This design was run with modified .lib files in place of the original ASAP7 PDK's. Gate delays, capacitances and power were changed (see the excerpt below), so these are not the results of the original ASAP7. The PDK's .lef, .gds and wire RC files are unchanged.

### src/rtl/coproc_pkg.sv
// ---------------------------------------------------------------------------
// coproc_pkg
// Shared definitions for the coprocessor result serializer:
//   - default result width and bytes per word
//   - serializer state encoding
//   - ASCII anchors and a nibble-to-hex-character helper (used when the
//     COPROC_SER_HEX_ASCII_EN build option is defined)
// ---------------------------------------------------------------------------
package coproc_pkg;

  localparam int WIDTH_DOUT_DEFAULT = 128;
  localparam int BYTES_PER_WORD     = WIDTH_DOUT_DEFAULT / 8;

  typedef enum logic [1:0] {
    ST_IDLE = 2'd0,
    ST_SEND = 2'd1,
    ST_TERM = 2'd2
  } state_t;

  localparam logic [7:0] ASCII_ZERO    = 8'h30;
  localparam logic [7:0] ASCII_UPPER_A = 8'h41;

  // 0-9 -> '0'-'9', 10-15 -> 'A'-'F'
  function automatic logic [7:0] nibble_to_ascii(input logic [3:0] nib);
    if (nib < 4'd10) begin
      return ASCII_ZERO + {4'd0, nib};
    end else begin
      return ASCII_UPPER_A + {4'd0, nib} - 8'd10;
    end
  endfunction

endpackage

### src/rtl/coproc_result_serializer_sync.sv
// ---------------------------------------------------------------------------
// sync_rise_detect
// Brings a slow-domain level into clk through two flops (s1, s2), keeps an
// edge register s3, and produces a one-cycle rise pulse.
// Ports:
//   clk  in  system clock
//   rst  in  synchronous active-low reset
//   din  in  asynchronous level
//   rise out one-clk pulse per rising edge of din (registered)
// ---------------------------------------------------------------------------
module sync_rise_detect
  import coproc_pkg::*;
(
  input  logic clk,
  input  logic rst,
  input  logic din,
  output logic rise
);

  logic s1_reg;
  logic s2_reg;
  logic s3_reg;
  logic rise_reg;

  // The edge pulse s2 & ~s3 is itself registered so downstream capture
  // logic is driven straight from a flop rather than a gate after the sync.
  always_ff @(posedge clk) begin
    if (!rst) begin
      s1_reg   <= 1'b0;
      s2_reg   <= 1'b0;
      s3_reg   <= 1'b0;
      rise_reg <= 1'b0;
    end else begin
      s1_reg   <= din;
      s2_reg   <= s1_reg;
      s3_reg   <= s2_reg;
      rise_reg <= s2_reg & ~s3_reg;
    end
  end

  assign rise = rise_reg;

endmodule

### src/rtl/coproc_result_serializer.sv
// ---------------------------------------------------------------------------
// coproc_result_serializer
// Captures a WIDTH_DOUT-bit coprocessor result on each rising edge of the
// slow-domain dout_valid level and streams it MSB byte first over a
// valid/ready byte interface to the UART transmitter, optionally followed
// by TERM_BYTE.
// Build option: COPROC_SER_HEX_ASCII_EN -- when defined, every byte is sent
// as two uppercase ASCII hex characters (high nibble first).
// Ports:
//   clk         in   system clock
//   rst         in   synchronous active-low reset
//   dout        in   result word, stable while dout_valid is high
//   dout_valid  in   slow-domain qualifier level
//   tx_data     out  byte to UART TX
//   tx_valid    out  tx_data valid
//   tx_ready    in   UART TX accepts (transfer = tx_valid && tx_ready)
//   busy        out  frame in progress
//   overrun     out  sticky: a word arrived while busy (cleared by reset)
// ---------------------------------------------------------------------------
module coproc_result_serializer
  import coproc_pkg::*;
#(
  parameter int         WIDTH_DOUT  = WIDTH_DOUT_DEFAULT,
  parameter int         APPEND_TERM = 1,
  parameter logic [7:0] TERM_BYTE   = 8'h0A
) (
  input  logic                  clk,
  input  logic                  rst,
  input  logic [WIDTH_DOUT-1:0] dout,
  input  logic                  dout_valid,
  output logic [7:0]            tx_data,
  output logic                  tx_valid,
  input  logic                  tx_ready,
  output logic                  busy,
  output logic                  overrun
);

  localparam int NUM_BYTES = WIDTH_DOUT / 8;
  localparam int IDX_W     = (NUM_BYTES > 1) ? $clog2(NUM_BYTES) : 1;
  localparam logic [IDX_W-1:0] LAST_IDX = IDX_W'(NUM_BYTES - 1);

  state_t                state_reg, state_next;
  logic [WIDTH_DOUT-1:0] shreg_reg, shreg_next;
  logic [IDX_W-1:0]      idx_reg, idx_next;
  logic                  overrun_reg, overrun_next;
  logic                  rise;
  logic                  xfer;
  logic                  byte_done;
`ifdef COPROC_SER_HEX_ASCII_EN
  logic                  nib_reg, nib_next;
`endif

  sync_rise_detect u_sync (
    .clk  (clk),
    .rst  (rst),
    .din  (dout_valid),
    .rise (rise)
  );

  assign tx_valid = (state_reg != ST_IDLE);
  assign busy     = tx_valid;
  assign overrun  = overrun_reg;
  assign xfer     = tx_valid && tx_ready;

`ifdef COPROC_SER_HEX_ASCII_EN
  // A byte is consumed only once its low-nibble character has gone out.
  assign byte_done = xfer && nib_reg;
`else
  assign byte_done = xfer;
`endif

  always_ff @(posedge clk) begin
    if (!rst) begin
      state_reg   <= ST_IDLE;
      shreg_reg   <= '0;
      idx_reg     <= '0;
      overrun_reg <= 1'b0;
`ifdef COPROC_SER_HEX_ASCII_EN
      nib_reg     <= 1'b0;
`endif
    end else begin
      state_reg   <= state_next;
      shreg_reg   <= shreg_next;
      idx_reg     <= idx_next;
      overrun_reg <= overrun_next;
`ifdef COPROC_SER_HEX_ASCII_EN
      nib_reg     <= nib_next;
`endif
    end
  end

  always_comb begin
    state_next   = state_reg;
    shreg_next   = shreg_reg;
    idx_next     = idx_reg;
    overrun_next = overrun_reg;
`ifdef COPROC_SER_HEX_ASCII_EN
    nib_next     = nib_reg;
`endif

    case (state_reg)
      ST_IDLE: begin
        if (rise) begin
          shreg_next = dout;
          idx_next   = '0;
          state_next = ST_SEND;
`ifdef COPROC_SER_HEX_ASCII_EN
          nib_next   = 1'b0;
`endif
        end
      end
      ST_SEND: begin
`ifdef COPROC_SER_HEX_ASCII_EN
        if (xfer) begin
          nib_next = ~nib_reg;
        end
`endif
        if (byte_done) begin
          shreg_next = shreg_reg << 8;
          idx_next   = idx_reg + 1'b1;
          if (idx_reg == LAST_IDX) begin
            state_next = (APPEND_TERM != 0) ? ST_TERM : ST_IDLE;
          end
        end
      end
      ST_TERM: begin
        if (xfer) begin
          state_next = ST_IDLE;
        end
      end
      default: state_next = ST_IDLE;
    endcase

    // A new word while a frame is in flight is dropped, only flagged.
    if (rise && (state_reg != ST_IDLE)) begin
      overrun_next = 1'b1;
    end
  end

  always_comb begin
    tx_data = 8'h00;
    case (state_reg)
`ifdef COPROC_SER_HEX_ASCII_EN
      ST_SEND: tx_data = nibble_to_ascii(nib_reg ? shreg_reg[WIDTH_DOUT-5 -: 4]
                                                 : shreg_reg[WIDTH_DOUT-1 -: 4]);
`else
      ST_SEND: tx_data = shreg_reg[WIDTH_DOUT-1 -: 8];
`endif
      ST_TERM: tx_data = TERM_BYTE;
      default: tx_data = 8'h00;
    endcase
  end

endmodule

### config.mk
export PLATFORM = asap7
export DESIGN_NAME = coproc_result_serializer
export DESIGN_NICKNAME = d
export VERILOG_FILES = /design/src/rtl/coproc_pkg.sv /design/src/rtl/coproc_result_serializer_sync.sv /design/src/rtl/coproc_result_serializer.sv
export SDC_FILE = /design/constraint.sdc
export NUM_CORES = 1
export LEC_CHECK = 0
export ABC_AREA = 1
export BUFFER_PORTS_ARGS = -buffer_cell BUFx2_ASAP7_75t_R
export CAP_MARGIN = 20
export CORE_MARGIN = 2
export CORE_UTILIZATION = 23
export CORNER = TC
export CTS_BUF_LIST = BUFx8_ASAP7_75t_R
export CTS_CLUSTER_SIZE = 14
export DETAILED_ROUTE_END_ITERATION = 8
export PLACE_DENSITY_LB_ADDON = 0.25
export REMOVE_ABC_BUFFERS = 1
export SLEW_MARGIN = 20
export SYNTH_ARGS = -nofsm -noshare
export SYNTH_HDL_FRONTEND = slang
export SYNTH_HIERARCHICAL = 1
export SYNTH_MINIMUM_KEEP_SIZE = 0
export SYNTH_SLANG_ARGS = --single-unit
export TC_NLDM_LIB_FILES = /design/modified/asap7sc7p5t_AO_RVT_TT_nldm_211120.lib /design/modified/asap7sc7p5t_INVBUF_RVT_TT_nldm_220122.lib /design/modified/asap7sc7p5t_OA_RVT_TT_nldm_211120.lib /design/modified/asap7sc7p5t_SIMPLE_RVT_TT_nldm_211120.lib /design/modified/asap7sc7p5t_SEQ_RVT_TT_nldm_220123.lib
### constraint.sdc
# times in ps, capacitances in fF
create_clock -name clk -period 450 [get_ports clk]
set_input_delay 22.5 -clock clk [delete_from_list [all_inputs] [get_ports clk]]
set_output_delay 22.5 -clock clk [all_outputs]
set_load 1 [all_outputs]
### asap7_excerpts/config.mk
# Some lines of asap7/config.mk
# The design's config.mk overrides what is set with ?=.
export DONT_USE_CELLS          = *x1p*_ASAP7* *xp*_ASAP7*
export DONT_USE_CELLS          += SDF* ICG*
export PLACE_DENSITY ?= 0.60
export MIN_ROUTING_LAYER       ?= M2
export MIN_CLK_ROUTING_LAYER   ?= M4
export MAX_ROUTING_LAYER       ?= M7
### asap7_excerpts/tech.lef
# Some lines of asap7/lef/asap7_tech_1x_201209.lef
LAYER M1
  TYPE ROUTING ;
  DIRECTION VERTICAL ;
  PITCH 0.036 ;
  WIDTH 0.018 ;
END M1
LAYER M2
  TYPE ROUTING ;
  DIRECTION HORIZONTAL ;
  WIDTH 0.018 ;
  PITCH 0.045 0.036 ;
END M2
LAYER M3
  TYPE ROUTING ;
  DIRECTION VERTICAL ;
  PITCH 0.036 ;
  WIDTH 0.018 ;
END M3
LAYER M4
  TYPE ROUTING ;
  DIRECTION HORIZONTAL ;
  PITCH 0.048 ;
  WIDTH 0.024 ;
END M4
LAYER M5
  TYPE ROUTING ;
  DIRECTION VERTICAL ;
  PITCH 0.048 ;
  WIDTH 0.024 ;
END M5
LAYER M6
  TYPE ROUTING ;
  DIRECTION HORIZONTAL ;
  PITCH 0.064 ;
  WIDTH 0.032 ;
END M6
LAYER M7
  TYPE ROUTING ;
  DIRECTION VERTICAL ;
  PITCH 0.064 ;
  WIDTH 0.032 ;
  TYPE ROUTING ;
  DIRECTION VERTICAL ;
END M7
# Some lines of asap7/lef/asap7sc7p5t_28_R_1x_220121a.lef
SITE asap7sc7p5t
  CLASS CORE ;
  SIZE 0.054 BY 0.270 ;
END asap7sc7p5t
### asap7_excerpts/setRC.tcl
# Some lines of asap7/setRC.tcl
# Resistance in kohm and capacitance in fF, per um of wire. Final timing uses extracted values instead.
set_layer_rc -layer M2 -resistance 4.62311E-02 -capacitance 1.84542E-01
set_layer_rc -layer M3 -resistance 3.63251E-02 -capacitance 1.53955E-01
set_layer_rc -layer M4 -resistance 2.03083E-02 -capacitance 1.89434E-01
set_layer_rc -layer M5 -resistance 1.93005E-02 -capacitance 1.71593E-01
set_layer_rc -layer M6 -resistance 1.18619E-02 -capacitance 1.76146E-01
set_layer_rc -layer M7 -resistance 1.25311E-02 -capacitance 1.47030E-01
set_wire_rc -signal -resistance 3.23151E-02 -capacitance 1.73323E-01
set_wire_rc -clock -resistance 5.13971E-02 -capacitance 1.44549E-01
### asap7_excerpts/modified/cells.lib
/* modified .lib (not the original values) */
/* Excerpt of the modified library that the flow read. Cells: for some kinds of gate, the type with
   the most total area after synthesis (run 1). Some cells of the worst setup path after synthesis
   (run 1) are included. Some of that path's arcs have their delay table, with only the index points
   near the path's slews and loads. The other tables are samples, cut to their first index points.
   Units and nominal conditions, the same in each file, are given once. Other cells, attributes and
   tables are omitted. */
/* /design/modified/asap7sc7p5t_AO_RVT_TT_nldm_211120.lib (modified) */
library (asap7sc7p5t_AO_RVT_TT_nldm_211120) {
  delay_model : table_lookup;
  capacitive_load_unit (1,ff);
  leakage_power_unit : "1pW";
  time_unit : "1ps";
  voltage_unit : "1V";
  input_threshold_pct_fall : 50;
  input_threshold_pct_rise : 50;
  nom_voltage : 0.7;
  output_threshold_pct_fall : 50;
  output_threshold_pct_rise : 50;
  slew_lower_threshold_pct_fall : 10;
  slew_lower_threshold_pct_rise : 10;
  slew_upper_threshold_pct_fall : 90;
  slew_upper_threshold_pct_rise : 90;
  lu_table_template (delay_template_7x7_x1) {
    variable_1 : input_net_transition;
    variable_2 : total_output_net_capacitance;
  }
  power_lut_template (power_template_7x7_x1) {
    variable_1 : input_transition_time;
    variable_2 : total_output_net_capacitance;
  }
  cell (AOI21x1_ASAP7_75t_R) {
    area : 0.11664;
    leakage_power () {
      value : 228.526;
    }
    pin (Y) {
      direction : output;
      function : "(!A1 * !B) + (!A2 * !B)";
      timing () {
        related_pin : "A2";
        timing_sense : negative_unate;
        timing_type : combinational;
        cell_rise (delay_template_7x7_x1) {
          index_1 ("20, 40");
          index_2 ("0.36, 0.72, 1.44");
          values ( \
            "14.2148, 16.0926, 19.5735", \
            "17.8687, 20.1511, 24.346" \
          );
        }
      }
      internal_power () {
        related_pin : "B";
        when : "(!A1 * !A2)";
        rise_power (power_template_7x7_x1) {
          index_1 ("5, 10, 20");
          index_2 ("0.36, 0.72, 1.44");
          values ( \
            "0.190243, 0.193203, 0.196815", \
            "0.185934, 0.189616, 0.192946", \
            "0.185737, 0.185692, 0.186847" \
          );
        }
      }
    }
    pin (A1) {
      direction : input;
      capacitance : 1.20152;
      rise_capacitance : 1.18674;
      fall_capacitance : 1.20152;
    }
    pin (A2) {
      direction : input;
      capacitance : 1.04035;
      rise_capacitance : 1.04035;
      fall_capacitance : 1.03946;
    }
    pin (B) {
      direction : input;
      capacitance : 1.22512;
      rise_capacitance : 1.22512;
      fall_capacitance : 1.22299;
    }
  }
}
/* /design/modified/asap7sc7p5t_INVBUF_RVT_TT_nldm_220122.lib (modified) */
library (asap7sc7p5t_INVBUF_RVT_TT_nldm_211120) {
  lu_table_template (delay_template_7x7_x1) {
    variable_1 : input_net_transition;
    variable_2 : total_output_net_capacitance;
  }
  cell (BUFx2_ASAP7_75t_R) {
    area : 0.0729;
    leakage_power () {
      value : 401.092;
    }
    pin (Y) {
      direction : output;
      function : "A";
    }
    pin (A) {
      direction : input;
      capacitance : 0.747991;
      rise_capacitance : 0.747991;
      fall_capacitance : 0.747922;
    }
  }
  cell (BUFx3_ASAP7_75t_R) {
    area : 0.08748;
    pin (Y) {
      direction : output;
      function : "A";
      timing () {
        related_pin : "A";
        timing_sense : positive_unate;
        timing_type : combinational;
        cell_fall (delay_template_7x7_x1) {
          index_1 ("5, 10, 20, 40");
          index_2 ("2.88, 5.76, 11.52");
          values ( \
            "26.4134, 31.6756, 40.9856", \
            "28.793, 34.053, 43.3947", \
            "33.931, 39.1619, 48.2665", \
            "42.7806, 48.1851, 57.5614" \
          );
        }
      }
    }
    pin (A) {
      direction : input;
      capacitance : 0.881426;
      rise_capacitance : 0.881426;
      fall_capacitance : 0.881392;
    }
  }
  cell (INVx1_ASAP7_75t_R) {
    area : 0.04374;
    leakage_power () {
      value : 134.548;
    }
    pin (Y) {
      direction : output;
      function : "!A";
      timing () {
        related_pin : "A";
        timing_sense : negative_unate;
        timing_type : combinational;
        cell_fall (delay_template_7x7_x1) {
          index_1 ("40, 80");
          index_2 ("0.72, 1.44, 2.88");
          values ( \
            "13.4017, 18.0008, 24.829", \
            "17.5311, 23.9551, 33.5286" \
          );
        }
      }
    }
    pin (A) {
      direction : input;
      capacitance : 0.737714;
      rise_capacitance : 0.737714;
      fall_capacitance : 0.73738;
    }
  }
}
/* /design/modified/asap7sc7p5t_OA_RVT_TT_nldm_211120.lib (modified) */
library (asap7sc7p5t_OA_RVT_TT_nldm_211120) {
  lu_table_template (delay_template_7x7_x1) {
    variable_1 : input_net_transition;
    variable_2 : total_output_net_capacitance;
  }
  power_lut_template (power_template_7x7_x1) {
    variable_1 : input_transition_time;
    variable_2 : total_output_net_capacitance;
  }
  cell (OAI21x1_ASAP7_75t_R) {
    area : 0.11664;
    leakage_power () {
      value : 375.428;
    }
    pin (Y) {
      direction : output;
      function : "(!A1 * !A2) + (!B)";
      timing () {
        related_pin : "A2";
        timing_sense : negative_unate;
        timing_type : combinational;
        cell_rise (delay_template_7x7_x1) {
          index_1 ("10, 20, 40, 80");
          index_2 ("0.72, 1.44");
          values ( \
            "12.6262, 15.6977", \
            "15.291, 18.5854", \
            "19.1926, 23.1249", \
            "24.7378, 29.5383" \
          );
        }
      }
      internal_power () {
        related_pin : "B";
        when : "(!A1 * A2)";
        rise_power (power_template_7x7_x1) {
          index_1 ("5, 10");
          index_2 ("0.72, 1.44");
          values ( \
            "0.357017, 0.360851", \
            "0.346618, 0.353562" \
          );
        }
      }
    }
    pin (A1) {
      direction : input;
      capacitance : 1.00116;
      rise_capacitance : 1.00116;
      fall_capacitance : 0.987345;
    }
    pin (A2) {
      direction : input;
      capacitance : 0.857247;
      rise_capacitance : 0.857247;
      fall_capacitance : 0.85718;
    }
    pin (B) {
      direction : input;
      capacitance : 1.12562;
      rise_capacitance : 1.1237;
      fall_capacitance : 1.12562;
    }
  }
}
/* /design/modified/asap7sc7p5t_SIMPLE_RVT_TT_nldm_211120.lib (modified) */
library (asap7sc7p5t_SIMPLE_RVT_TT_nldm_211120) {
  lu_table_template (delay_template_7x7_x1) {
    variable_1 : input_net_transition;
    variable_2 : total_output_net_capacitance;
  }
  cell (AND2x2_ASAP7_75t_R) {
    area : 0.08748;
    leakage_power () {
      value : 199.215;
    }
    pin (Y) {
      direction : output;
      function : "(A * B)";
      timing () {
        related_pin : "A";
        timing_sense : positive_unate;
        timing_type : combinational;
        cell_rise (delay_template_7x7_x1) {
          index_1 ("5, 10, 20");
          index_2 ("1.44, 2.88");
          values ( \
            "23.3497, 27.6554", \
            "24.8052, 29.0979", \
            "27.5792, 31.8645" \
          );
        }
      }
    }
    pin (A) {
      direction : input;
      capacitance : 0.584824;
      rise_capacitance : 0.584824;
      fall_capacitance : 0.568825;
    }
    pin (B) {
      direction : input;
      capacitance : 0.63685;
      rise_capacitance : 0.63649;
      fall_capacitance : 0.63685;
    }
  }
  cell (NAND2x1_ASAP7_75t_R) {
    area : 0.08748;
    leakage_power () {
      value : 246.336;
    }
    pin (Y) {
      direction : output;
      function : "(!A) + (!B)";
      timing () {
        related_pin : "A";
        timing_sense : negative_unate;
        timing_type : combinational;
        cell_fall (delay_template_7x7_x1) {
          index_1 ("20, 40");
          index_2 ("0.72, 1.44, 2.88");
          values ( \
            "14.3595, 17.7402, 23.7434", \
            "17.8502, 22.0173, 29.0346" \
          );
        }
      }
    }
    pin (A) {
      direction : input;
      capacitance : 1.15851;
      rise_capacitance : 1.15851;
      fall_capacitance : 1.11615;
    }
    pin (B) {
      direction : input;
      capacitance : 1.15869;
      rise_capacitance : 1.15695;
      fall_capacitance : 1.15869;
    }
  }
  cell (OR2x2_ASAP7_75t_R) {
    area : 0.08748;
    pin (Y) {
      direction : output;
      function : "(A) + (B)";
      timing () {
        related_pin : "B";
        timing_sense : positive_unate;
        timing_type : combinational;
        cell_fall (delay_template_7x7_x1) {
          index_1 ("20, 40");
          index_2 ("1.44, 2.88");
          values ( \
            "20.2181, 22.7521", \
            "24.6169, 27.189" \
          );
        }
      }
    }
    pin (A) {
      direction : input;
      capacitance : 0.628329;
      rise_capacitance : 0.614368;
      fall_capacitance : 0.628329;
    }
    pin (B) {
      direction : input;
      capacitance : 0.645747;
      rise_capacitance : 0.645747;
      fall_capacitance : 0.644253;
    }
  }
  cell (OR3x1_ASAP7_75t_R) {
    area : 0.08748;
    leakage_power () {
      value : 210.415;
    }
    pin (Y) {
      direction : output;
      function : "(A) + (B) + (C)";
    }
    pin (A) {
      direction : input;
      capacitance : 0.733471;
      rise_capacitance : 0.733471;
      fall_capacitance : 0.730871;
    }
    pin (B) {
      direction : input;
      capacitance : 0.685797;
      rise_capacitance : 0.671761;
      fall_capacitance : 0.685797;
    }
    pin (C) {
      direction : input;
      capacitance : 0.686152;
      rise_capacitance : 0.670807;
      fall_capacitance : 0.686152;
    }
  }
  cell (XNOR2x2_ASAP7_75t_R) {
    area : 0.16038;
    leakage_power () {
      value : 411.574;
    }
    pin (Y) {
      direction : output;
      function : "(A * B) + (!A * !B)";
      timing () {
        related_pin : "A";
        timing_sense : positive_unate;
        timing_type : combinational;
        when : "B";
        cell_rise (delay_template_7x7_x1) {
          index_1 ("5, 10");
          index_2 ("1.44, 2.88, 5.76");
          values ( \
            "25.0254, 29.2488, 36.5017", \
            "26.3449, 30.5677, 37.8221" \
          );
        }
      }
    }
    pin (A) {
      direction : input;
      capacitance : 0.914296;
      rise_capacitance : 0.910289;
      fall_capacitance : 0.914296;
    }
    pin (B) {
      direction : input;
      capacitance : 0.883927;
      rise_capacitance : 0.883927;
      fall_capacitance : 0.785624;
    }
  }
}
/* /design/modified/asap7sc7p5t_SEQ_RVT_TT_nldm_220123.lib (modified) */
library (asap7sc7p5t_SEQ_RVT_TT_nldm_220123) {
  lu_table_template (delay_template_7x7) {
    variable_1 : input_net_transition;
    variable_2 : total_output_net_capacitance;
  }
  power_lut_template (passive_power_template_7x1) {
    variable_1 : input_transition_time;
  }
  cell (DFFHQNx1_ASAP7_75t_R) {
    area : 0.2916;
    leakage_power () {
      value : 431.906;
    }
    pin (QN) {
      direction : output;
      function : "IQN";
      timing () {
        related_pin : "CLK";
        timing_sense : non_unate;
        timing_type : rising_edge;
        cell_rise (delay_template_7x7) {
          index_1 ("5, 10");
          index_2 ("5.76, 11.52");
          values ( \
            "70.0824, 92.7717", \
            "71.7443, 94.4337" \
          );
        }
      }
    }
    pin (CLK) {
      direction : input;
      capacitance : 0.555441;
      rise_capacitance : 0.555126;
      fall_capacitance : 0.555441;
      internal_power () {
        when : "(!D * !QN)";
        fall_power (passive_power_template_7x1) {
          index_1 ("5, 10, 20");
          values ( \
            "0.482023, 0.47914, 0.474185" \
          );
        }
      }
    }
    pin (D) {
      direction : input;
      capacitance : 0.653822;
      rise_capacitance : 0.653822;
      fall_capacitance : 0.650176;
    }
    ff (IQN,IQNN) {
      clocked_on : "CLK";
      next_state : "!D";
    }
  }
}
# results with the modified .lib
After elaboration in Yosys (flattened, before gate mapping)
Cells that the tools add are included.

Output and inout bits: 11. Flip-flop bits (word level): 139. Logic and storage cells: 37. Input port bits: 132.

Reduce and logical (&&, ||, !) cells: 7. Add/subtract/negate cells: 1. Multiplexer cells: 12. Bitwise gates (word level): 2. Equality and inequality tests: 7.

Operators with widths (number): $mux W128 (2); $pmux W128 S2 (1); $pmux W8 S2 (1); $mux W2 (4); $mux W4 (2); $pmux W4 S2 (1); $ne A2 B2 Y1 const B (3); $pmux W2 S3 (1); $add A4 B1 Y4 const B (1); $eq A4 B4 Y1 const B (1); $reduce_and A4 Y1 (1); $reduce_bool A2 Y1 (2); $reduce_and A3 Y1 (1); $eq A2 B1 Y1 const B (1); $eq A2 B2 Y1 const B (1); $logic_and A1 B1 Y1 (2); $logic_not A2 Y1 (1); $ne A2 B1 Y1 const B (1); $and A1 B1 Y1 (1); $not A1 Y1 (1).

Depth between registers and ports, before layout
Gate-level depths: netlist (run 1).

Depth after elaboration: 4. Mapped depth: 8. Mapped depth without buffers: 6.

Hierarchy
The synthesis (run 1) kept the hierarchy.

By module, submodules not included: coproc_result_serializer (cells each 924, seq. area each 39.366 um^2, area each 119.366 um^2, times used 1); sync_rise_detect (cells each 14, seq. area each 1.166 um^2, area each 1.837 um^2, times used 1).

Least setup slack after synthesis (run 1)
No wires, ideal clock.

Path type: flip-flop to flip-flop. Start: register state_reg[1]. End: register shreg_reg[88]. Period minus slack after synthesis: 317.3 ps. Library setup time: 18.0 ps. Path slack: 132.7 ps. Stages on the path, launching flop included: 9. Data arrival time: 299.3 ps. Data required time: 432.0 ps. Path buffers: 3. Cells stage by stage: DFFHQNx1 > INVx1 > OR2x2 > BUFx3 > BUFx6f > BUFx3 > OAI21x1 > NAND2x1 > AOI21x1.

Word-level cells in the longest chain between the ends: 4. Elaborated cells between the ends (all ways): 9. Classes of those cells: 3 x eq/ne; 1 x mux; 5 x reduce/logical.

RTL lines: from (decl) (line coproc_result_serializer.sv:42) `state_t state_reg, state_next;`; from (signal assigned) (line coproc_result_serializer.sv:82) `state_reg <= state_next;`; $reduce_bool A2 Y1 (line coproc_result_serializer.sv:60) `assign tx_valid = (state_reg != ST_IDLE);`; $logic_and A1 B1 Y1 (line coproc_result_serializer.sv:63) `assign xfer = tx_valid && tx_ready;`; $ne A2 B2 Y1 (no source line); $reduce_and A3 Y1 (no source line); to (signal assigned) (line coproc_result_serializer.sv:83) `shreg_reg <= shreg_next;`; to (decl) (line coproc_result_serializer.sv:43) `logic [WIDTH_DOUT-1:0] shreg_reg, shreg_next;`.

Parallel ways exist; a longest one is shown, timed or not. A chain may end at the register's enable or synchronous reset.

Worst setup path after layout (run 1)
Start: register state_reg[0]. End: register shreg_reg[41].

Same word-level chain as after synthesis.

Use of the excerpt's cells after synthesis (run 1)
Cells by type: DFFHQNx1 (number 139, total area 40.532 um^2); OAI21x1 (number 250, total area 29.160 um^2); AOI21x1 (number 135, total area 15.746 um^2); OR3x1 (number 142, total area 12.422 um^2); NAND2x1 (number 129, total area 11.285 um^2); BUFx2 (number 82, total area 5.978 um^2); INVx1 (number 24, total area 1.050 um^2); BUFx3 (number 7, total area 0.612 um^2); OR2x2 (number 7, total area 0.612 um^2); XNOR2x2 (number 3, total area 0.481 um^2); AND2x2 (number 2, total area 0.175 um^2); other types (7) (number 18, total area 3.149 um^2); all cells (number 938, total area 121.204 um^2).

Worst setup path after synthesis (run 1), arc by arc
No wires, ideal clock.

Path type: flip-flop to flip-flop. Launch clock arrival: 0.0 ps.

Arcs: DFFHQNx1 (timing arc CLK -> QN, transitions rise -> rise, input slew 0.0 ps, load 6.92 fF, cell delay 73.0 ps, arrival at the output 73.0 ps); INVx1 (timing arc A -> Y, transitions rise -> fall, input slew 67.6 ps, load 2.87 fF, cell delay 30.8 ps, arrival at the output 103.8 ps); OR2x2 (timing arc B -> Y, transitions fall -> fall, input slew 34.7 ps, load 0.88 fF, cell delay 22.5 ps, arrival at the output 126.2 ps); BUFx3 (timing arc A -> Y, transitions fall -> fall, input slew 7.4 ps, load 7.67 fF, cell delay 35.9 ps, arrival at the output 162.1 ps); BUFx6f (timing arc A -> Y, transitions fall -> fall, input slew 30.3 ps, load 9.03 fF, cell delay 40.3 ps, arrival at the output 202.4 ps); BUFx3 (timing arc A -> Y, transitions fall -> fall, input slew 21.6 ps, load 8.57 fF, cell delay 44.4 ps, arrival at the output 246.8 ps); OAI21x1 (timing arc A2 -> Y, transitions fall -> rise, input slew 33.2 ps, load 1.16 fF, cell delay 20.1 ps, arrival at the output 266.9 ps); NAND2x1 (timing arc A -> Y, transitions rise -> fall, input slew 23.6 ps, load 1.04 fF, cell delay 16.5 ps, arrival at the output 283.5 ps); AOI21x1 (timing arc A2 -> Y, transitions fall -> rise, input slew 20.6 ps, load 0.65 fF, cell delay 15.9 ps, arrival at the output 299.3 ps).

Data arrival time: 299.3 ps. Data required time: 432.0 ps. Path slack: 132.7 ps.

# results with the modified .lib
==> results of run 1 <==
-- layout by cell type (no fill, tap or decap) --
cell type,count
AND2x2_ASAP7_75t_R,2
DFFHQNx1_ASAP7_75t_R,137
INVx3_ASAP7_75t_R,5
XNOR2x2_ASAP7_75t_R,3
AND3x1_ASAP7_75t_R,1
NAND2x2_ASAP7_75t_R,2
INVx4_ASAP7_75t_R,6
INVx1_ASAP7_75t_R,22
DFFHQNx2_ASAP7_75t_R,1
BUFx2_ASAP7_75t_R,411
AO21x1_ASAP7_75t_R,1
AOI21x1_ASAP7_75t_R,135
BUFx24_ASAP7_75t_R,1
BUFx3_ASAP7_75t_R,8
OR2x4_ASAP7_75t_R,1
BUFx6f_ASAP7_75t_R,17
DFFHQNx3_ASAP7_75t_R,1
BUFx10_ASAP7_75t_R,1
INVx2_ASAP7_75t_R,9
OAI21x1_ASAP7_75t_R,250
BUFx8_ASAP7_75t_R,18
OR3x1_ASAP7_75t_R,142
NAND2x1_ASAP7_75t_R,128
OR2x2_ASAP7_75t_R,6
-- final cells by class --
type                       count  share of cell area
clock buffer                  18             0.02031
clock inverter                14            0.006205
inverter                      28            0.009120
multi-input combinational    671              0.4533
sequential                   139              0.2617
tap                          168             0.03159
timing repair buffer         438              0.2178
-- power groups by stage --
stage / sequential [mW] / clock [mW] / combinational [mW]
after floorplan: 0.352 / 0 / 0.151
after global placement: 0.348 / 0 / 0.192
after detailed placement: 0.349 / 0 / 0.193
after CTS: 0.335 / 0.313 / 0.230
after global routing: 0.336 / 0.326 / 0.245
final: 0.335 / 0.306 / 0.231
-- cell families after synthesis --
group,after synthesis,share of synthesized area
xor+xnor,3,0.003970
compound gates,386,0.3712
buf+inv,128,0.08637
flops,139,0.3344
simple gates,282,0.2040
-- worst max path at each step --
stage	end	slack [ps]	startpoint	cells past startpoint
2_1_floorplan	idx_reg[3]$_SDFFE_PN0P_	-996	state_reg[0]$_SDFFE_PN0P_	5
3_3_place_gp	tx_data[3]	88	state_reg[0]$_SDFFE_PN0P_	4
3_5_place_dp	tx_data[3]	86	state_reg[0]$_SDFFE_PN0P_	4
4_1_cts	tx_data[7]	4	state_reg[1]$_SDFFE_PN0P_	6
5_1_grt	tx_data[3]	5	state_reg[0]$_SDFFE_PN0P_	4
6_report	shreg_reg[41]$_SDFFE_PN0P_	27	state_reg[0]$_SDFFE_PN0P_	5
-- per-stage QoR --
step / setup TNS (ps) / cells / power [mW]
2_1_floorplan: -132657 / 838 / 0.5032
3_3_place_gp: 0 / 1175 / 0.5409
3_5_place_dp: 0 / 1175 / 0.5415
4_1_cts: 0 / 1449 / 0.8782
5_1_grt: 0 / 1476 / 0.9072
6_report: 0 / 1476 / 0.8718
-- layer usage --
| metal | vias up | part of all wire | track usage |
|---|---|---|---|
| M7 | - | 0 | 0 |
| M6 | 0 | 0 | 0 |
| M5 | 0 | 0.033 | 0.01406 |
| M4 | 75 | 0.059 | 0.02078 |
| M3 | 275 | 0.48 | 0.1007 |
| M2 | 5127 | 0.43 | 0.1152 |
| M1 | 3940 | - | - |
-- worst register-to-register path, stage delays in order, from the launching register on --
cell and delay (ps):
DFFHQNx3_ASAP7_75t_R 95, NAND2x2_ASAP7_75t_R 46, OAI21x1_ASAP7_75t_R 34, BUFx24_ASAP7_75t_R 64
NAND2x1_ASAP7_75t_R 155, AOI21x1_ASAP7_75t_R 20
-- what timing repair did --
action | in CTS | in global routing
setup endpoints to repair | 2 | 4
hold buffers | 242 | 27
endpoints found under the hold margin | 139 | 14
gates resized for setup | 6 | 2
==> summary.md, run 1 <==
| Metric | Value |
|---|---|
| Number of global-route vias before repair | `9088` |
| Routed length on M2 | `1.298 mm` |
| Startpoint of the lowest-slack hold path | `dout[67]` |
| Global-route wire length before repair | `4.834 mm` |
| Most instantiated cells after synthesis | `OAI21x1_ASAP7_75t_R, OR3x1_ASAP7_75t_R, DFFHQNx1_ASAP7_75t_R, AOI21x1_ASAP7_75t_R, NAND2x1_ASAP7_75t_R` |
| Unrepaired setup endpoints after global routing | `false` |
| Status | `finished clean` |
| Drt initial violations | `134` |
| Root buffer cell | `BUFx8_ASAP7_75t_R` |
| Number of placement rows | `84` |
| Number of design rule violations left after detail routing | `0` |
| Buffer count from post-CTS setup fixing | `0` |
| Mean instance size in the synthesized netlist | `0.1292 um^2` |
| Proportion of power drawn by flip-flops and latches | `0.384` |
| Int Power | `548.0 uW` |
| Final layout net count | `1427` |
| Clock net sink count | `139` |
| Leading register cell type out of synthesis | `DFFHQNx1_ASAP7_75t_R` |
| Start of the worst register-to-register path | `state_reg[0]$_SDFFE_PN0P_` |
| Congestion Overflow GR | `0` |
| Count of cells along the worst hold path | `6` |
| Async set or reset register ratio after synthesis | `0` |
| Syn Std Cell Area | `121.2 um^2` |
| Overall fraction of global-route tracks in use | `0.05152` |
| R2R Setup Slk | `27 ps` |
| Layout Skew | `6.633 ps` |
| Area of the die | `726.6 um^2` |
| Number of cells on the worst reg-to-reg path | `5` |
| Ratio of cells with drive above 1 in the final layout | `0.3761` |
| Max-capacitance violation count | `0` |
| Gate count after technology mapping | `938` |
| Cells along the critical path | `NAND2x2 > OAI21x1 > BUFx24 > NAND2x1 > AOI21x1` |
| Clock Latency Late Sink | `105 ps` |
| Cell type of the slowest stage on the worst timing path | `DFFHQNx3_ASAP7_75t_R` |
| Fraction of power spent switching nets | `0.3711` |
| #FFs+latches synth | `139` |
| Worst-case setup margin in the final layout | `26.51 ps` |
| Pre-CTS setup slack | `86.10 ps` |
| Worst-case hold path end point | `shreg_reg[67]$_SDFFE_PN0P_` |
| Most frequent cell after synthesis | `OAI21x1_ASAP7_75t_R` |
| Vertical die dimension | `26.96 um` |
| Max reg flops | `128` |
| Area used by multi-input combinational logic | `70.29 um^2` |
| Worst Hold Slack | `4.514 ps` |
| Post-layout instance area | `155.1 um^2` |
| Peak fanout along the critical path | `87` |
| CTS Buf Count | `17` |
| Yosys warnings | `33` |
| Worst reg2reg path endpoint | `shreg_reg[41]$_SDFFE_PN0P_` |
| Critical path class | `reg2reg` |
| Final Hold Vio Count | `0` |
| Largest net degree at the start of global routing | `88` |
| Family with the most delay on the worst path | `simple AND/OR/NAND/NOR gates` |
| Time the worst path needs with I/O delays and setup | `423.5 ps` |
| Worst path arrival time | `519 ps` |
| Length of the first detailed-routing pass in iterations | `3` |
| Upper clock frequency limit | `2361 MHz` |
| Buffering stage count on the worst path with inverters included | `1` |
| Worst Path Required | `546 ps` |
| Routed length per instance | `2.063 um` |
| Area of the core | `519.3 um^2` |
| Final antenna diode count | `0` |
| Tightest slew margin relative to the limit | `0.1124` |
| # IOs | `143` |
| Synth unique cells | `18` |
| Reported leakage power | `321.0 nW` |
| Via/cell ratio | `6.380` |
| Routed wire length | `3.045 mm` |
| Final period utilization | `0.9411` |
| Starting density of the core | `0.2334` |
| Power per standard cell area | `5622 nW/um^2` |
| WL M4 | `181 um` |
| Maximum resistive drop on vdd | `2.002 mV` |
| Detailed placer's ending HPWL | `1.982 mm` |
| Number of H-tree levels | `4` |
| Synth top area cells | `DFFHQNx1_ASAP7_75t_R, OAI21x1_ASAP7_75t_R, AOI21x1_ASAP7_75t_R` |
| Proportion of netlist area held by the largest area contributor | `0.3344` |
| Area growth from synthesis to layout | `27.94%` |
| Longest individual stage delay on the worst path | `95 ps` |
| Library cell occupying the most area in the post-synthesis netlist | `DFFHQNx1_ASAP7_75t_R` |
| Routed via count | `9417` |
| M3 wire length | `1.464 mm` |
| Number of pins exceeding their max-slew limit in the final report | `0` |
| DP Area | `131.1 um^2` |
| Sort of element at the start of the critical path | `flop` |
| Clock Path Buffers | `2` |
| Die width | `26.96 um` |
| Combinational fraction of design power | `0.265` |
| Filler Cells Inserted | `2466` |
| Count of antenna-violating nets left after detailed routing | `0` |
| Fin util | `0.2986` |
| Worst Tran Pin Value | `284.0 ps` |
| Number of setup violations in the final report | `0` |
| Crit. End Element | `flop` |
| Clock slew at the register clock pins of the worst setup and hold paths | `25 ps` |
| Combined flip-flop and latch cell area | `40.58 um^2` |
| Sequential fraction of the synthesis area | `0.3344` |
| Routability cong. | `0.5103` |
| TritonCTS clock tree | `built` |
| Net switching power | `323.5 uW` |
| Clock power frac | `0.351` |
| Classification of the worst-slack hold path | `in2reg` |
| IO buf count | `142` |
Note: power is estimated with default switching activity, not from simulation.
==> run 2: changes to the inputs <==
--- a/config.mk
+++ b/config.mk
@@ -5,9 +5,7 @@
 export SDC_FILE = /design/constraint.sdc
 export NUM_CORES = 1
 export LEC_CHECK = 0
-export ABC_AREA = 1
 export BUFFER_PORTS_ARGS = -buffer_cell BUFx2_ASAP7_75t_R
-export CAP_MARGIN = 20
 export CORE_MARGIN = 2
 export CORE_UTILIZATION = 23
 export CORNER = TC
# results with the modified .lib
==> summary.md, run 2 <==
| Metric | Value |
|---|---|
| Starting density of the core | `0.2329` |
| Most instantiated cells after synthesis | `DFFHQNx1_ASAP7_75t_R, BUFx2_ASAP7_75t_R, INVx1_ASAP7_75t_R, AO21x1_ASAP7_75t_R, NAND2x1_ASAP7_75t_R` |
| Count of cells along the worst hold path | `4` |
| Time the worst path needs with I/O delays and setup | `427.7 ps` |
| Final Hold Vio Count | `0` |
| Placed insts | `1129` |
| Worst Path Required | `428 ps` |
| Upper clock frequency limit | `2338 MHz` |
| Max-capacitance violation count | `0` |
| Worst Tran Pin Value | `232.3 ps` |
| DP Area | `115.7 um^2` |
| Family with the most delay on the worst path | `buffers and inverters` |
| Routed length per instance | `2.015 um` |
| Count of non-filler cells in the finished layout | `1408` |
| Largest net degree at the start of global routing | `79` |
| Area of the core | `492.6 um^2` |
| Yosys warnings | `33` |
| Filler Cells Inserted | `2302` |
| Library cell occupying the most area in the post-synthesis netlist | `DFFHQNx1_ASAP7_75t_R` |
| Most frequent cell after synthesis | `DFFHQNx1_ASAP7_75t_R` |
| Overall fraction of global-route tracks in use | `0.04932` |
| #FFs+latches synth | `139` |
| Global-route wire length before repair | `4.365 mm` |
| Area used by multi-input combinational logic | `51.88 um^2` |
| Drt initial violations | `179` |
| Number of global-route vias before repair | `8224` |
| Longest individual stage delay on the worst path | `70 ps` |
| Synth unique cells | `25` |
| Worst-case hold path end point | `shreg_reg[80]$_SDFFE_PN0P_` |
| Cells along the critical path | `INVx3 > NAND2x2 > BUFx24 > NOR2x2 > BUFx2` |
| Async set or reset register ratio after synthesis | `0` |
| Net switching power | `237.2 uW` |
| Maximum resistive drop on vdd | `2.426 mV` |
| Sort of element at the start of the critical path | `flop` |
| IO buf count | `142` |
| Fraction of power spent switching nets | `0.3004` |
| Start of the worst register-to-register path | `state_reg[0]$_SDFFE_PN0P_` |
| Combinational fraction of design power | `0.187` |
| Most common cell after layout, fill and taps aside | `BUFx2_ASAP7_75t_R` |
| Layout Skew | `6.858 ps` |
| Number of H-tree levels | `4` |
| WL M4 | `228 um` |
| Length of the first detailed-routing pass in iterations | `4` |
| # IOs | `143` |
| Crit. End Element | `primary output` |
| Synth top area cells | `DFFHQNx1_ASAP7_75t_R, OA211x2_ASAP7_75t_R, AO21x1_ASAP7_75t_R` |
| Startpoint of the lowest-slack hold path | `dout[80]` |
| Root buffer cell | `BUFx8_ASAP7_75t_R` |
| Number of pins exceeding their max-slew limit in the final report | `0` |
| Cell type of the slowest stage on the worst timing path | `DFFHQNx2_ASAP7_75t_R` |
| Int Power | `552.2 uW` |
| TritonCTS clock tree | `built` |
| CTS Buf Count | `17` |
| Count of antenna-violating nets left after detailed routing | `0` |
| Reported leakage power | `301.2 nW` |
| Total power draw | `789.7 uW` |
| Proportion of power drawn by flip-flops and latches | `0.432` |
| Status | `finished clean` |
| Congestion Overflow GR | `0` |
| Mean instance size in the synthesized netlist | `0.1134 um^2` |
| Area of the die | `693.4 um^2` |
| Peak fanout along the critical path | `39` |
| Final antenna diode count | `0` |
| Clock power frac | `0.380` |
| Number of setup violations in the final report | `0` |
| Clock slew at the register clock pins of the worst setup and hold paths | `25 ps` |
| Sequential fraction of the synthesis area | `0.3533` |
| Syn Std Cell Area | `114.7 um^2` |
| R2R Setup Slk | `25 ps` |
| Routed via count | `8865` |
| Worst-case setup margin in the final layout | `22.34 ps` |
| Combined flip-flop and latch cell area | `40.58 um^2` |
| Buffering stage count on the worst path with inverters included | `3` |
| Ratio of cells with drive above 1 in the final layout | `0.4719` |
| Die width | `26.33 um` |
| Via/cell ratio | `6.296` |
| Gate count after technology mapping | `1012` |
| Number of cells on the worst reg-to-reg path | `7` |
| Vertical die dimension | `26.33 um` |
| Pre-CTS setup slack | `54.50 ps` |
| Critical path class | `reg2out` |
| Worst path arrival time | `405 ps` |
| Number of design rule violations left after detail routing | `0` |
| Leading register cell type out of synthesis | `DFFHQNx1_ASAP7_75t_R` |
| Post-layout instance area | `138.6 um^2` |
| Worst Hold Slack | `9.192 ps` |
| Power per standard cell area | `5697 nW/um^2` |
| Fin util | `0.2814` |
| Tightest slew margin relative to the limit | `0.2741` |
| Summed negative setup slack over all endpoints | `0 ps` |
| Final period utilization | `0.9504` |
| Routed wire length | `2.837 mm` |
| Area growth from synthesis to layout | `20.84%` |
| Final layout net count | `1366` |
| M3 wire length | `1.201 mm` |
| Clock Latency Late Sink | `106 ps` |
| Number of placement rows | `82` |
| Classification of the worst-slack hold path | `in2reg` |
| Routed length on M2 | `1.303 mm` |
| Detailed placer's ending HPWL | `1.710 mm` |
| Routability cong. | `0.5200` |
| Most frequent cells in the layout | `BUFx2_ASAP7_75t_R, DFFHQNx1_ASAP7_75t_R, INVx1_ASAP7_75t_R` |
| Proportion of netlist area held by the largest area contributor | `0.3533` |
| Clock Path Buffers | `2` |
| Worst reg2reg path endpoint | `shreg_reg[2]$_SDFFE_PN0P_` |
| Clock net sink count | `139` |
| Max reg flops | `128` |
-- run 2: power by group through the flow --
stage | Sequential, mW | Clock, mW | Combinational, mW
floorplan | 0.353 | 0 | 0.0862
global placement | 0.354 | 0 | 0.111
detailed placement | 0.354 | 0 | 0.111
CTS | 0.341 | 0.311 | 0.146
global route | 0.343 | 0.324 | 0.157
finish | 0.342 | 0.300 | 0.148
-- run 2: worst max-delay path by stage --
stage / from / end / slack [ps] / depth (start not counted)
floorplan: state_reg[1]$_SDFFE_PN0P_ / shreg_reg[100]$_SDFFE_PN0P_ / -835 / 3
detailed placement: state_reg[0]$_SDFFE_PN0P_ / shreg_reg[2]$_SDFFE_PN0P_ / 54 / 5
finish: state_reg[0]$_SDFFE_PN0P_ / tx_data[6] / 22 / 5
global route: state_reg[0]$_SDFFE_PN0P_ / tx_data[6] / -2 / 5
global placement: state_reg[0]$_SDFFE_PN0P_ / shreg_reg[2]$_SDFFE_PN0P_ / 56 / 5
CTS: state_reg[0]$_SDFFE_PN0P_ / tx_data[2] / 20 / 5
-- run 2: per-layer routing --
| metal | global-route usage | share of wire |
|---|---|---|
| M6 | 0 | 0 |
| M7 | 0 | 0 |
| M2 | 0.1163 | 0.46 |
| M3 | 0.08589 | 0.42 |
| M5 | 0.01826 | 0.036 |
| M4 | 0.02254 | 0.080 |
-- run 2: cell type report --
| cell class | count | area share |
|---|---|---|
| clock buffer | 20 | 0.02524 |
| clock inverter | 9 | 0.003155 |
| inverter | 130 | 0.04133 |
| multi-input combinational | 537 | 0.3742 |
| sequential | 139 | 0.2927 |
| tap | 164 | 0.03450 |
| timing repair buffer | 409 | 0.2289 |
-- run 2: cells by family after synthesis --
kind of cell	count (synthesis)	synth area share
and+or+nand+nor	277	0.2137
DFF	139	0.3533
buffers and inverters	336	0.1980
AOI/OAI and AO/OA	260	0.2350
-- run 2: timing repair --
action	in CTS	in global routing
endpoints found under the hold margin	133	13
hold buffers	232	13
setup buffers	0	4
pin swaps	0	2
resized for setup	2	6
endpoints found under the setup margin	6	6
gates cloned	0	1
-- run 2: worst min-delay path, stage by stage --
cell                 delay (ps)
BUFx2_ASAP7_75t_R            22
BUFx2_ASAP7_75t_R            28
AO21x1_ASAP7_75t_R           23
OA211x2_ASAP7_75t_R          33
